<file path="src/rtl/seq_mult_pkg.sv">
// Shared state encoding and operand-extension helper for the sequential multiplier.
package seq_mult_pkg;

    typedef enum logic [1:0] {
        IDLE  = 2'd0,
        ADD   = 2'd1,
        SHIFT = 2'd2,
        DONE  = 2'd3
    } state_t;

    // Extension bit that widens a WIDTH-bit operand to WIDTH+1 bits.
    function automatic logic sext1(input logic msb, input logic signed_flag);
        return signed_flag & msb;
    endfunction

endpackage

</file>
<file path="src/rtl/seq_mult_add_sub.sv">
// Purpose: (WIDTH+1)-bit add/subtract of A and S, sign- or zero-extended per mode.
// Latency: purely combinational.
// Backpressure: none; the result is consumed by the controller in its ADD state.
module add_sub_unit
    import seq_mult_pkg::*;
#(
    parameter int WIDTH = 8
) (
    input  logic [WIDTH-1:0] a_i,
    input  logic [WIDTH-1:0] s_i,
    input  logic             sub_i,
    input  logic             signed_mode_i,
    output logic [WIDTH:0]   sum_o
);

    logic [WIDTH:0] a_ext;
    logic [WIDTH:0] s_ext;

    assign a_ext = {sext1(a_i[WIDTH-1], signed_mode_i), a_i};
    assign s_ext = {sext1(s_i[WIDTH-1], signed_mode_i), s_i};

    // Subtraction only occurs for the sign-bit partial product in signed mode.
    assign sum_o = sub_i ? (a_ext - s_ext) : (a_ext + s_ext);

endmodule

</file>
<file path="src/rtl/seq_mult_unit.sv">
// Purpose: shift-add multiplier, {A,B} = S*B + A with signed/unsigned and accumulate modes.
// Latency: Start accepted at edge k, Busy for 2*WIDTH cycles, Done pulse after edge k+2*WIDTH.
// Backpressure: Start/Load_B/Clear_A are ignored outside IDLE; Start held high retries next IDLE.
module seq_mult_unit
    import seq_mult_pkg::*;
#(
    parameter int WIDTH = 8
) (
    input  logic             Clk,
    input  logic             Reset,
    input  logic             Start,
    input  logic             Load_B,
    input  logic             Clear_A,
    input  logic             Accum,
    input  logic             Signed_Mode,
    input  logic [WIDTH-1:0] Din,
    output logic [WIDTH-1:0] Aout,
    output logic [WIDTH-1:0] Bout,
    output logic             Xout,
    output logic             Busy,
    output logic             Done
);

    localparam int CNT_W = $clog2(WIDTH);

    state_t           state_q, state_d;
    logic [CNT_W-1:0] cnt_q, cnt_d;
    logic             x_q, x_d;
    logic [WIDTH-1:0] a_q, a_d;
    logic [WIDTH-1:0] b_q, b_d;
    logic [WIDTH-1:0] s_q, s_d;
    logic             mode_q, mode_d;

    logic             last_iter;
    logic [WIDTH:0]   sum;

    assign last_iter = (cnt_q == CNT_W'(WIDTH - 1));

    add_sub_unit #(
        .WIDTH (WIDTH)
    ) u_add_sub (
        .a_i           (a_q),
        .s_i           (s_q),
        .sub_i         (mode_q & last_iter),
        .signed_mode_i (mode_q),
        .sum_o         (sum)
    );

    always_comb begin
        state_d = state_q;
        cnt_d   = cnt_q;
        x_d     = x_q;
        a_d     = a_q;
        b_d     = b_q;
        s_d     = s_q;
        mode_d  = mode_q;

        case (state_q)
            IDLE: begin
                if (Start) begin
                    state_d = ADD;
                    s_d     = Din;
                    mode_d  = Signed_Mode;
                    cnt_d   = '0;
                    if (Accum) begin
                        // X must mirror A's sign so the first shift stays arithmetic.
                        x_d = sext1(a_q[WIDTH-1], Signed_Mode);
                    end else begin
                        x_d = 1'b0;
                        a_d = '0;
                    end
                end else begin
                    if (Clear_A) begin
                        x_d = 1'b0;
                        a_d = '0;
                    end
                    if (Load_B) begin
                        b_d = Din;
                    end
                end
            end
            ADD: begin
                if (b_q[0]) begin
                    {x_d, a_d} = sum;
                end
                state_d = SHIFT;
            end
            SHIFT: begin
                x_d = mode_q & x_q;
                a_d = {x_q, a_q[WIDTH-1:1]};
                b_d = {a_q[0], b_q[WIDTH-1:1]};
                if (last_iter) begin
                    state_d = DONE;
                end else begin
                    cnt_d   = cnt_q + CNT_W'(1);
                    state_d = ADD;
                end
            end
            DONE: begin
                state_d = IDLE;
            end
            default: begin
                state_d = IDLE;
            end
        endcase
    end

    always_ff @(posedge Clk or negedge Reset) begin
        if (!Reset) begin
            state_q <= IDLE;
            cnt_q   <= '0;
            x_q     <= 1'b0;
            a_q     <= '0;
            b_q     <= '0;
            s_q     <= '0;
            mode_q  <= 1'b0;
        end else begin
            state_q <= state_d;
            cnt_q   <= cnt_d;
            x_q     <= x_d;
            a_q     <= a_d;
            b_q     <= b_d;
            s_q     <= s_d;
            mode_q  <= mode_d;
        end
    end

    assign Aout = a_q;
    assign Bout = b_q;
    assign Xout = x_q;
    assign Busy = (state_q == ADD) || (state_q == SHIFT);
    assign Done = (state_q == DONE);

endmodule

</file>
<file path="config.mk">
export PLATFORM = asap7
export DESIGN_NAME = seq_mult_unit
export DESIGN_NICKNAME = d
export VERILOG_FILES = /design/src/rtl/seq_mult_pkg.sv /design/src/rtl/seq_mult_add_sub.sv /design/src/rtl/seq_mult_unit.sv
export SDC_FILE = /design/constraint.sdc
export NUM_CORES = 1
export LEC_CHECK = 0
export BUFFER_PORTS_ARGS = -buffer_cell BUFx3_ASAP7_75t_R
export CORE_ASPECT_RATIO = 1.25
export CORE_MARGIN = 1.2
export CORE_UTILIZATION = 63
export CORNER = TC
export CTS_CLUSTER_SIZE = 10
export DETAILED_ROUTE_END_ITERATION = 8
export GPL_TIMING_DRIVEN = 1
export PLACE_DENSITY = 0.87
export RECOVER_POWER = 25
export SLEW_MARGIN = 0
export SYNTH_ARGS = -nofsm -noshare
export SYNTH_HDL_FRONTEND = slang
export SYNTH_SLANG_ARGS = --single-unit
</file>
<file path="constraint.sdc">
# times in ps, capacitances in fF
create_clock -name Clk -period 690 [get_ports Clk]
set_input_delay 138 -clock Clk [delete_from_list [all_inputs] [get_ports Clk]]
set_output_delay 138 -clock Clk [all_outputs]
set_load 3 [all_outputs]
</file>
== Yosys cells after proc, flatten, opt, wreduce, memory -nomap -nowiden ==
Index checks and enable logic that the tools add are counted.

* Add/subtract/negate cells: 3
* Equal/unequal tests: 11
* Mux-type cells: 20
* Bitwise gates (word level): 5
* Reductions and logical operators: 9

{| class="wikitable"
|+ Operators with widths
! kind !! number
|-
| 8-bit 2-to-1 mux || 6
|-
| 8-bit one-hot mux with 3 select lines || 1
|-
| 8-bit one-hot mux with 2 select lines || 1
|-
| 2-bit inequality test, second input constant || 5
|-
| 9-bit adder || 1
|-
| 9-bit 2-to-1 mux || 1
|-
| 3-bit AND reduction || 3
|-
| 9-bit subtractor || 1
|-
| 2-bit one-hot mux with 4 select lines || 1
|-
| 3-bit 2-to-1 mux || 2
|-
| 3-bit inequality test, second input constant || 2
|-
| 3-bit one-hot mux with 2 select lines || 1
|-
| 1-bit bitwise AND || 5
|-
| 2-bit equality test, second input constant || 2
|-
| 1-bit 2-to-1 mux || 4
|-
| 2-bit 2-to-1 mux || 2
|-
| 4-bit AND reduction || 1
|-
| 3-bit by 1-bit adder with 3-bit output, second input constant || 1
|-
| 3-bit equality test, second input constant || 1
|-
| 1-bit one-hot mux with 3 select lines || 1
|-
| 3-bit nonzero test || 1
|-
| 2-bit by 1-bit equality test with 1-bit output, second input constant || 1
|-
| 2-bit logical NOT || 1
|-
| 2-bit AND reduction || 1
|-
| other kinds (2) || 2
|}

* Flip-flop bits (word level): 31
* Logic and storage cells: 55

== Longest topological paths before layout ==
Gate-level depths: netlist (run 1).

* Depth after elaboration: 5
* Mapped depth: 13
* Gate-level depth less buffers: 11

== Cells and area by module ==
A second synthesis (run 1) with hierarchy kept.

* Cells, all modules: 259
* Area, all modules: 35.167 um^2

{| class="wikitable"
|+ Modules (own cells, without submodules)
! module !! instances !! cells each !! area an instance (um^2) !! seq. area each (um^2)
|-
| seq_mult_unit || 1 || 182 || 25.967 || 11.751
|-
| add_sub_unit || 1 || 77 || 9.200 || 0.000
|}

== Least setup slack after synthesis (run 1) ==
Ideal clock, no wire load.

* Kind: reg-to-reg
* Start point: register cnt_q[1]
* End point: register x_q (netlist: Xout)
* Setup time: 8.5 ps
* Data arrival time: 453.6 ps
* Data required time: 681.5 ps
* Setup slack: 227.9 ps
* Cell stages (with the launch flop): 14
* Path buffers: 2
* Clock period less this slack: 462.1 ps
* Cells stage by stage: DFFASRHQNx1 BUFx6f OR4x1 BUFx6f NAND2x1 XNOR2x2 FAx1 OAI22x1 AO33x2 OA31x2 MAJx2 MAJx2 XNOR2x1 AO222x2

* Cells in the longest elaborated chain, start to end: 5

{| class="wikitable"
|+ Ends and longest elaborated chain
! what !! line !! source
|-
| start, declared || seq_mult_unit.sv:27 || <nowiki>logic [CNT_W-1:0] cnt_q, cnt_d;</nowiki>
|-
| start signal, assigned || seq_mult_unit.sv:119 || <nowiki>cnt_q <= cnt_d;</nowiki>
|-
| 3-bit equality test || seq_mult_unit.sv:37 || <nowiki>assign last_iter = (cnt_q == CNT_W'(WIDTH - 1));</nowiki>
|-
| 1-bit bitwise AND || seq_mult_unit.sv:44 || <nowiki>.sub_i (mode_q & last_iter),</nowiki>
|-
| 9-bit 2-to-1 mux || seq_mult_add_sub.sv:23 || <nowiki>assign sum_o = sub_i ? (a_ext - s_ext) : (a_ext + s_ext);</nowiki>
|-
| 1-bit 2-to-1 mux || seq_mult_unit.sv:83 || <nowiki>if (b_q[0]) begin</nowiki>
|-
| 1-bit one-hot mux with 3 select lines || seq_mult_unit.sv:58 || <nowiki>case (state_q)</nowiki>
|-
| end signal, assigned || seq_mult_unit.sv:112 || <nowiki>x_q <= 1'b0;</nowiki>
|-
| end signal, assigned || seq_mult_unit.sv:120 || <nowiki>x_q <= x_d;</nowiki>
|-
| end, declared || seq_mult_unit.sv:28 || <nowiki>logic x_q, x_d;</nowiki>
|}

Every way passes these cells. The select of a mux whose other input is x is not followed.
A chain may end at the register's enable or synchronous reset.

== Worst setup path after layout (run 1) ==
* Start point: register cnt_q[0]
* End point: register x_q (netlist: Xout)

The elaborated chain is that of the path after synthesis.

==> results.ini, run 1 <==
[clocking]
cts_tree=done
cts_hold_buf=0
cts_resized=0
cts-buffers-inserted=5
clk_latency_ps=52
path_clk_slew_ps=32
cts_root_buf=BUFx2
cts_buffer_depth=2
cts.htree.levels=2
clkSinkCount=31
cts_setup_buffers=0

[sta]
min_period_ps=502.9
clock.fmax_mhz=1988
worstMarginPinSlew_ps=192.9
hold_viol=0
skew_ps=4.717
min_period_over_period=0.7289
rsz0062_at_grt=false
hold_slack_ps=56.81
relSlewSlack=0.3973
tns_ps=0
finalSetupViolCount=0
slew_viol_final=0

[route]
dr_total_vias=2556
drtIter0Drc=77
vias_per_cell=6.946
m2_length_um=219
ant_nets=0
post_drt_wl_per_cell_um=1.758
drc_errors=0
m4_length_um=54
drt-total-wl_um=647
drt_first_pass_iters=4
route.m3.wl_um=347

[power_and_ir_drop]
combPwrFrac=0.670
swShare=0.4468
power.share.sequential=0.256
irDropWorstVdd_v=0.002639
switchingPower_w=0.0002244
clkPwrFrac=0.074
leakagePower_nw=26.57
p_total_w=0.0005022
internal_power_w=0.0002778
power.density_mw_per_mm2=12560

[global_route]
grt_pass1_wl_mm=1.090
grt_pass1_vias=2422
grt_max_degree=32
grt.total_usage=0.08743
grt_overflow=0

[logic_synthesis]
yosysUniqueCellTypes=41
syn_area_um2=34.35
async_flop_share=1.000
seq_area_frac_synth=0.3421
synth_ff_type=DFFASRHQNx1
ys_top_cells_by_area=DFFASRHQNx1 (34%), AO21x1 (5.3%), NAND2x1 (5.3%)
yosysMostFrequentCell=DFFASRHQNx1
synthTopCellsByCount=DFFASRHQNx1 (31), INVx1 (28), AO21x1 (21), NAND2x1 (21)
yosys.area.top_type=DFFASRHQNx1
synthCells=249
syn_avg_cell_area_um2=0.1380
ys_seq_elements=31
ys_warn_count=1
yosysTopAreaCellShare=0.3421

[place]
dp.final_hpwl_um=496.8
dpl_cell_area_um2=39.19
routabilityCongestion=0.5444
io_buffer_count=33

[floorplan]
die_h_um=10.66
row_count=30
die_w_um=9.004
start_util=0.6490
io_pins=34
core_um2=52.93
dieArea_um2=95.94

[setup_path]
cp_cell_sequence=OR4x1, NAND2x1, XNOR2x2, FAx1, OAI22x1, AO33x2, OA31x2, MAJx2, MAJx2, XNOR2x1, AO222x2
cpMaxStageDelayCell=DFFASRHQNx1
path_delay_family=compound AO/OA/AOI/OAI gates
worstSetupPathType=flip-flop to flip-flop
path_buf_inv=0
crit_top_cell=MAJx2
crit_path_end_kind=flip-flop
cp-start-kind=flip-flop
cpPeakStageDelay_ps=90
arrival_ps=551
cp_max_fo=8
worst_ep_required_time_ps=739

[cells_and_area]
syn2layout_area_growth_pct=16.39
diodes=0
drive_above_1_share=0.3344
fin_area_um2=39.98
final_core_util=0.7554
final_nets=323

[run_status]
status=complete, no violations

[flow_run]
drv_cap=0

[worst_hold_path]
hold_path.class=flip-flop to flip-flop

[final timing paths]
path / start / to / slack, ps / cells after the start
worst max register to register: cnt_q[0] / Xout / 187 / 11
worst min register to register: Bout[6] / Bout[6] / 57 / 1
worst max-delay path: cnt_q[0] / Xout / 187 / 11
min in group asynchronous: Reset / state_q[1] / 97 / 1
max in group asynchronous: Reset / Bout[5] / 550 / 1
worst min-delay path: Bout[6] / Bout[6] / 57 / 1
[state kept, by name, indices dropped and copies added, names as in the netlist]
| register | cells |
|---|---|
| state_q | 2 |
| Bout | 8 |
| mode_q | 1 |
| s_q | 8 |
| cnt_q | 3 |
| Xout | 1 |
| Aout | 8 |
[final cells by class]
type                       count  area (um2)
clock buffer                   7      0.7144
tap                           60       1.750
timing repair buffer          33       2.872
clock inverter                 1     0.08748
multi-input combinational    177       20.22
tie                           31       1.356
sequential                    31       11.75
inverter                      28       1.225
fill                         284       12.95
[through the flow]
stage / setup slack [ps] / instances
2_1_floorplan: 227.9 / 279
3_3_place_gp: 198.1 / 360
3_5_place_dp: 194.1 / 360
4_1_cts: 189.9 / 368
5_1_grt: 173.4 / 368
6_report: 187.1 / 368
[power by group through the flow]
stage	sequential (W)	clock [W]	combinational, W
finish	0.000129	0.0000373	0.000336
global route	0.000131	0.0000392	0.000351
CTS	0.000128	0.0000376	0.000335
global placement	0.000129	0	0.000332
floorplan	0.000112	0	0.000309
detailed placement	0.000130	0	0.000335
[cell families (layout without fill, tap and decap cells)]
group / Yosys count / count (layout) / share of synthesized area
compound gates: 83 / 83 / 0.2895
simple gates: 73 / 73 / 0.2016
buf+inv: 40 / 69 / 0.06791
flops: 31 / 31 / 0.3421
xor+xnor: 17 / 17 / 0.08022
fa+ha+maj: 4 / 4 / 0.01740
other cells: 1 / 31 / 0.001273
[layout by cell type (no fill, tap or decap), types with 10 or more instances in the layout]
cell type / n
BUFx3: 32
DFFASRHQNx1: 31
TIEHIx1: 31
INVx1: 28
NAND2x1: 21
AO21x1: 21
NOR2x1: 13
AOI21x1: 13
OA211x2: 12
OA21x2: 11
XNOR2x2: 10
[layer usage]
| metal | share of wire | up-vias | track usage |
|---|---|---|---|
| M7 | 0 | - | 0 |
| M6 | 0 | 0 | 0 |
| M1 | - | 969 | - |
| M4 | 0.083 | 25 | 0.02533 |
| M3 | 0.54 | 143 | 0.1909 |
| M5 | 0.040 | 0 | 0.02584 |
| M2 | 0.34 | 1419 | 0.1807 |
Power figures use the tool's default switching activity.
==> run 2, diff against run 1 <==
--- a/config.mk
+++ b/config.mk
@@ -8,12 +8,12 @@
 export BUFFER_PORTS_ARGS = -buffer_cell BUFx3_ASAP7_75t_R
 export CORE_ASPECT_RATIO = 1.25
 export CORE_MARGIN = 1.2
-export CORE_UTILIZATION = 63
+export CORE_UTILIZATION = 53
 export CORNER = TC
 export CTS_CLUSTER_SIZE = 10
 export DETAILED_ROUTE_END_ITERATION = 8
 export GPL_TIMING_DRIVEN = 1
-export PLACE_DENSITY = 0.87
+export PLACE_DENSITY = 0.78
 export RECOVER_POWER = 25
 export SLEW_MARGIN = 0
 export SYNTH_ARGS = -nofsm -noshare
==> constraint.sdc (replaced) <==
# times in ps, capacitances in fF
create_clock -name Clk -period 410 [get_ports Clk]
set_input_delay 82 -clock Clk [delete_from_list [all_inputs] [get_ports Clk]]
set_output_delay 82 -clock Clk [all_outputs]
set_load 3 [all_outputs]
==> run 2 against run 1 <==
The run now ends with setup timing unresolved; clock power rose by 62%; largest cell class unchanged; clock-buffer cell count down 1; total power grew 75%; critical path depth is the same; routed wire length grew 2.5%; clock skew grew 0.83 ps; sequential share of layout area is 1.2 points lower; die area is 14% higher; setup slack worse by 200 ps; sequential power is 50% higher; hold slack got worse by 14 ps; core utilization fell by 7.9 points.
==> results.ini, run 2 (same netlist as run 1, synthesis figures left out) <==
[cells_and_area]
final_cell_mix=BUFx3 (50), DFFASRHQNx1 (31), TIEHIx1 (31)  ; was BUFx3 (32), DFFASRHQNx1 (31), TIEHIx1 (31)
final_core_util=0.6766  ; was 0.7554
diodes=0  ; unchanged
syn2layout_area_growth_pct=21.31  ; was 16.39%
final_common_cell=BUFx3  ; unchanged
final_nets=341  ; was 323
drive_above_1_share=0.3742  ; was 0.3344

[global_route]
grt_pass1_vias=2468  ; was 2,422
grt_pass1_wl_mm=1.110  ; was 1.090 mm
grt.total_usage=0.07632  ; was 0.08743
grt_overflow=0  ; unchanged
grt_max_degree=32  ; unchanged

[sta]
min_period_ps=427.1  ; was 502.9 ps
finalSetupViolCount=1  ; was 0
worstMarginPinSlew_ps=138.8  ; was 192.9 ps
layout_setup_ws_ps=-17.07  ; was 187.1 ps
relSlewSlack=0.5664  ; was 0.3973
slew_viol_final=0  ; unchanged
skew_ps=5.543  ; was 4.717 ps
tns_ps=-17.07  ; was 0 ps
hold_viol=0  ; unchanged
rsz0062_at_grt=true  ; was false
min_period_over_period=1.042  ; was 0.7289
clock.fmax_mhz=2342  ; was 1988 MHz

[power_and_ir_drop]
leakagePower_nw=28.92  ; was 26.57 nW
power.density_mw_per_mm2=21040  ; was 12,560 mW/mm2
p_total_w=0.0008766  ; was 0.0005022 W
irDropWorstVdd_v=0.003855  ; was 0.002639 V

[route]
ant_nets=0  ; unchanged
drc_errors=0  ; unchanged
dr_total_vias=2606  ; was 2,556
drtIter0Drc=44  ; was 77
vias_per_cell=6.682  ; was 6.946
post_drt_wl_per_cell_um=1.700  ; was 1.758 um
drt-total-wl_um=663  ; was 647 um
drt_first_pass_iters=4  ; unchanged

[floorplan]
dieArea_um2=109.4  ; was 95.94 um2
row_count=32  ; was 30
die_h_um=11.40  ; was 10.66 um
start_util=0.5578  ; was 0.6490
core_um2=61.59  ; was 52.93 um2
io_pins=34  ; unchanged
die_w_um=9.600  ; was 9.004 um

[run_status]
violations=setup timing
status=complete, but fails checks  ; was complete, no violations

[setup_path]
cp_max_fo=3  ; was 8
crit_path_end_kind=flip-flop  ; unchanged
cp-start-kind=flip-flop  ; unchanged
reg2reg_depth=11  ; unchanged
worst_ep_required_time_ps=461  ; was 739 ps
arrival_ps=478  ; was 551 ps
worstSetupPathType=flip-flop to flip-flop  ; unchanged

[clocking]
cts_buffer_depth=2  ; unchanged
cts_tree=done  ; unchanged
path_clk_slew_ps=36  ; was 32 ps
cts_hold_buf=0  ; unchanged
cts_setup_buffers=0  ; unchanged
cts_resized=0  ; unchanged
cts_root_buf=BUFx2  ; unchanged
cts-buffers-inserted=5  ; unchanged
clkSinkCount=31  ; unchanged
clk_latency_ps=53  ; was 52 ps
cts.htree.levels=2  ; unchanged

[place]
routabilityCongestion=0.5519  ; was 0.5444
dp_slack_ps=-13.41  ; was 194.1 ps
dp.final_hpwl_um=520.1  ; was 496.8 um
io_buffer_count=33  ; unchanged

[worst_hold_path]
worst_hold_path.num_cells=2  ; was 1
hold_path.class=input pin to flip-flop  ; was flip-flop to flip-flop

[flow_run]
drv_cap=0  ; unchanged

==> run 2: cell types whose count changed in the layout (fill, tap and decap cells not counted), sizes merged <==
cell,before,now
INV,29,30
BUF,40,57
==> run 2: stage by stage <==
stage,instance area [um2],std cells,hold slack [ps]
2_1_floorplan,35.72,279,56.03
3_3_place_gp,40.94,382,57.92
3_5_place_dp,40.94,382,57.95
4_1_cts,41.68,390,33.64
5_1_grt,41.67,390,40.24
6_report,41.67,390,42.43
==> run 2: cell type report <==
| cell class | count | area (um2) |
|---|---|---|
| tie cells | 31 | 1.356 |
| repair buffers | 51 | 4.447 |
| inverters | 28 | 1.225 |
| well taps | 64 | 1.866 |
| fillers | 330 | 19.92 |
| clock inverters | 2 | 0.1750 |
| multi-input cells | 177 | 20.28 |
| flip-flops and latches | 31 | 11.75 |
| clock buffers | 6 | 0.5686 |
==> run 2: final timing paths <==
path                       slack (ps)  endpoint     start
setup reg to reg                  -17      Xout  cnt_q[2]
min in group asynchronous          44   Bout[1]     Reset
max in group asynchronous         329   Bout[3]     Reset
hold / removal                     42    s_q[5]    Din[5]
hold reg to reg                    57   Bout[0]   Bout[0]
setup / recovery                  -17      Xout  cnt_q[2]
==> run 2: critical path: stages (launching register included) <==
cell	delay [ps]
DFFASRHQNx1	66
OR4x1	51
NAND2x2	16
XNOR2x2	38
FAx1	38
OAI22x1	22
AO33x2	45
OA31x2	29
MAJx2	29
MAJx2	28
XNOR2x1	21
AO222x2	41
==> run 2: layer usage <==
layer  wire length (um)  GRT usage  vias to the layer above
M1                    -          -                     1004
M6                    0          0                        0
M5                   28    0.02754                        0
M2                  227     0.1565                     1424
M4                   60    0.02620                       32
M7                    0          0                        -
M3                  346     0.1606                      146
==> run 2: power breakdown <==
group | total (W) | switching [W] | internal [W] | leakage, nW
sequential | 0.000194 | 0.0000455 | 0.000149 | 5.29
combinational | 0.000622 | 0.000304 | 0.000318 | 22.8
clock | 0.0000605 | 0.0000356 | 0.0000250 | 0.853
total | 0.000877 | 0.000385 | 0.000491 | 28.9
==> run 3, diff against run 2 <==
--- a/config.mk
+++ b/config.mk
@@ -5,14 +5,15 @@
 export SDC_FILE = /design/constraint.sdc
 export NUM_CORES = 1
 export LEC_CHECK = 0
-export BUFFER_PORTS_ARGS = -buffer_cell BUFx3_ASAP7_75t_R
 export CORE_ASPECT_RATIO = 1.25
 export CORE_MARGIN = 1.2
-export CORE_UTILIZATION = 53
+export CORE_UTILIZATION = 57
 export CORNER = TC
 export CTS_CLUSTER_SIZE = 10
 export DETAILED_ROUTE_END_ITERATION = 8
+export DONT_BUFFER_PORTS = 1
 export GPL_TIMING_DRIVEN = 1
+export MAX_ROUTING_LAYER = M5
 export PLACE_DENSITY = 0.78
 export RECOVER_POWER = 25
 export SLEW_MARGIN = 0
==> run 3 against run 2 <==
Total power fell by 4.2%; combinational power fell by 5.9%; die area fell by 5.4%; critical path type unchanged; the run still ends with setup timing unresolved; clock skew fell by 1.6 ps; global-route usage rose by 3.2 points; cell count fell by 8.5%; register-to-register slack got worse by 3 ps; critical endpoint unchanged.
==> results.ini, run 3 (same netlist as run 1, synthesis figures left out) <==
[run_status]
status=complete, but fails checks  ; unchanged
violations=setup timing  ; unchanged

[power_and_ir_drop]
irDropWorstVdd_v=0.003986  ; was 0.003855 V
combPwrFrac=0.696  ; was 0.710
internal_power_w=0.0004619  ; was 0.0004912 W
leakagePower_nw=25.36  ; was 28.92 nW
power.share.sequential=0.233  ; was 0.221
power.density_mw_per_mm2=21590  ; was 21,040 mW/mm2
swShare=0.4498  ; was 0.4396
p_total_w=0.0008396  ; was 0.0008766 W
clkPwrFrac=0.071  ; was 0.069
switchingPower_w=0.0003776  ; was 0.0003853 W

[sta]
worstMarginPinSlew_ps=155.6  ; was 138.8 ps
layout_setup_ws_ps=-20.34  ; was -17.07 ps
hold_slack_ps=13.29  ; was 42.43 ps
clock.fmax_mhz=2324  ; was 2342 MHz
finalSetupViolCount=1  ; unchanged
rsz0062_at_grt=true  ; unchanged
skew_ps=3.913  ; was 5.543 ps
hold_viol=0  ; unchanged
relSlewSlack=0.5137  ; was 0.5664
min_period_over_period=1.050  ; was 1.042
min_period_ps=430.3  ; was 427.1 ps
slew_viol_final=0  ; unchanged
tns_ps=-20.34  ; was -17.07 ps

[setup_path]
path_delay_family=compound AO/OA/AOI/OAI gates  ; unchanged
rr_startpoint=mode_q  ; was cnt_q[2]
cp_max_fo=3  ; unchanged
cpPeakStageDelay_ps=66  ; about the same
arrival_ps=479  ; was 478 ps
cp_num_cells=11  ; unchanged
reg2reg_depth=11  ; unchanged
crit_end=Xout  ; unchanged
crit_top_cell=MAJx2  ; unchanged
worstSetupPathType=flip-flop to flip-flop  ; unchanged
cpMaxStageDelayCell=DFFASRHQNx1  ; unchanged
crit_path_start=mode_q  ; was cnt_q[2]
crit_path_end_kind=flip-flop  ; unchanged
cp-start-kind=flip-flop  ; unchanged
reg2reg_slack_ps=-20  ; was -17 ps
cp_cell_sequence=OR4x1, NAND2x2, XNOR2x2, FAx1, OAI22x1, AO33x2, OA31x2, MAJx2, MAJx2, XNOR2x1, AO222x2  ; unchanged
path_buf_inv=0  ; unchanged
worst_ep_required_time_ps=459  ; was 461 ps
timing.rr.end=Xout  ; unchanged

[route]
drt_first_pass_iters=4  ; unchanged
post_drt_wl_per_cell_um=1.913  ; was 1.700 um
drc_errors=0  ; unchanged
dr_total_vias=2470  ; was 2,606
drt-total-wl_um=683  ; was 663 um
drtIter0Drc=57  ; was 44
vias_per_cell=6.919  ; was 6.682
ant_nets=0  ; unchanged

[floorplan]
die_h_um=11.08  ; was 11.40 um
core_um2=57.40  ; was 61.59 um2
row_count=31  ; was 32
die_w_um=9.343  ; was 9.600 um
start_util=0.5984  ; was 0.5578
io_pins=34  ; unchanged
dieArea_um2=103.5  ; was 109.4 um2

[global_route]
grt_pass1_vias=2296  ; was 2,468
grt.total_usage=0.1084  ; was 0.07632
grt_pass1_wl_mm=1.104  ; was 1.110 mm
grt_overflow=0  ; unchanged
grt_max_degree=32  ; unchanged

[clocking]
clk_latency_ps=52  ; was 53 ps
cts_tree=done  ; unchanged
cts-buffers-inserted=5  ; unchanged
clkSinkCount=31  ; unchanged
cts_buffer_depth=2  ; unchanged
path_clk_slew_ps=32  ; was 36 ps
cts_root_buf=BUFx2  ; unchanged
cts.htree.levels=2  ; unchanged

[place]
io_buffer_count=0  ; was 33
routabilityCongestion=0.5490  ; was 0.5519
dp.final_hpwl_um=522.2  ; was 520.1 um
dp_slack_ps=-16.42  ; was -13.41 ps
dpl_cell_area_um2=37.91  ; was 40.94 um2

[cells_and_area]
drive_above_1_share=0.3119  ; was 0.3742
final_cell_mix=DFFASRHQNx1 (31), TIEHIx1 (31), INVx1 (28)  ; was BUFx3 (50), DFFASRHQNx1 (31), TIEHIx1 (31)
diodes=0  ; unchanged
final_nets=310  ; was 341
syn2layout_area_growth_pct=13.20  ; was 21.31%
fin_area_um2=38.88  ; was 41.67 um2

[worst_hold_path]
hold_path.class=input pin to async pin  ; was input pin to flip-flop

[flow_run]
drv_cap=0  ; unchanged

## run 3: power groups by stage
stage	combinational [W]	sequential, W	clock [W]
2_1_floorplan	0.000520	0.000189	0
3_3_place_gp	0.000573	0.000197	0
3_5_place_dp	0.000578	0.000198	0
4_1_cts	0.000580	0.000195	0.0000596
5_1_grt	0.000612	0.000199	0.0000619
6_report	0.000585	0.000195	0.0000598
## run 3: layer usage
metal | up-vias | global-route usage | routed length [um]
M7 | - | - | 0
M6 | 0 | - | 0
M5 | 0 | 0.02633 | 27
M4 | 26 | 0.02398 | 51
M3 | 125 | 0.1868 | 371
M2 | 1376 | 0.1640 | 232
M1 | 943 | - | -
## run 3: layout make-up
class | instances | area [um2]
Tap cell | 62 | 1.808
Inverter | 28 | 1.225
Timing Repair Buffer | 20 | 1.720
Tie cell | 31 | 1.356
Clock inverter | 1 | 0.08748
Sequential cell | 31 | 11.75
Clock buffer | 7 | 0.6415
Multi-Input combinational cell | 177 | 20.30
Fill cell | 316 | 18.52
## run 3: worst min-delay path by stage
stage | end | cells after the start
after floorplan | Bout[0] | 1
after global placement | Bout[6] | 1
after detailed placement | Bout[6] | 1
after CTS | Aout[7] | 0
after global routing | state_q[0] | 1
final | state_q[0] | 1
## run 3: what timing repair did
| action | CTS | global route |
|---|---|---|
| setup endpoints to repair | 1 | 4 |
| resized for setup | 0 | 1 |
| cloned | 0 | 0 |
| hold endpoints to repair | 1 | 30 |
| hold buffers | 1 | 1 |
| setup buffers | 0 | 1 |
## run 3: through the flow
stage / std cells / utilization
2_1_floorplan: 279 / -
6_report: 357 / 0.6774
4_1_cts: 355 / 0.6744
3_5_place_dp: 346 / 0.6604
5_1_grt: 357 / 0.6774
3_3_place_gp: 346 / 0.6604
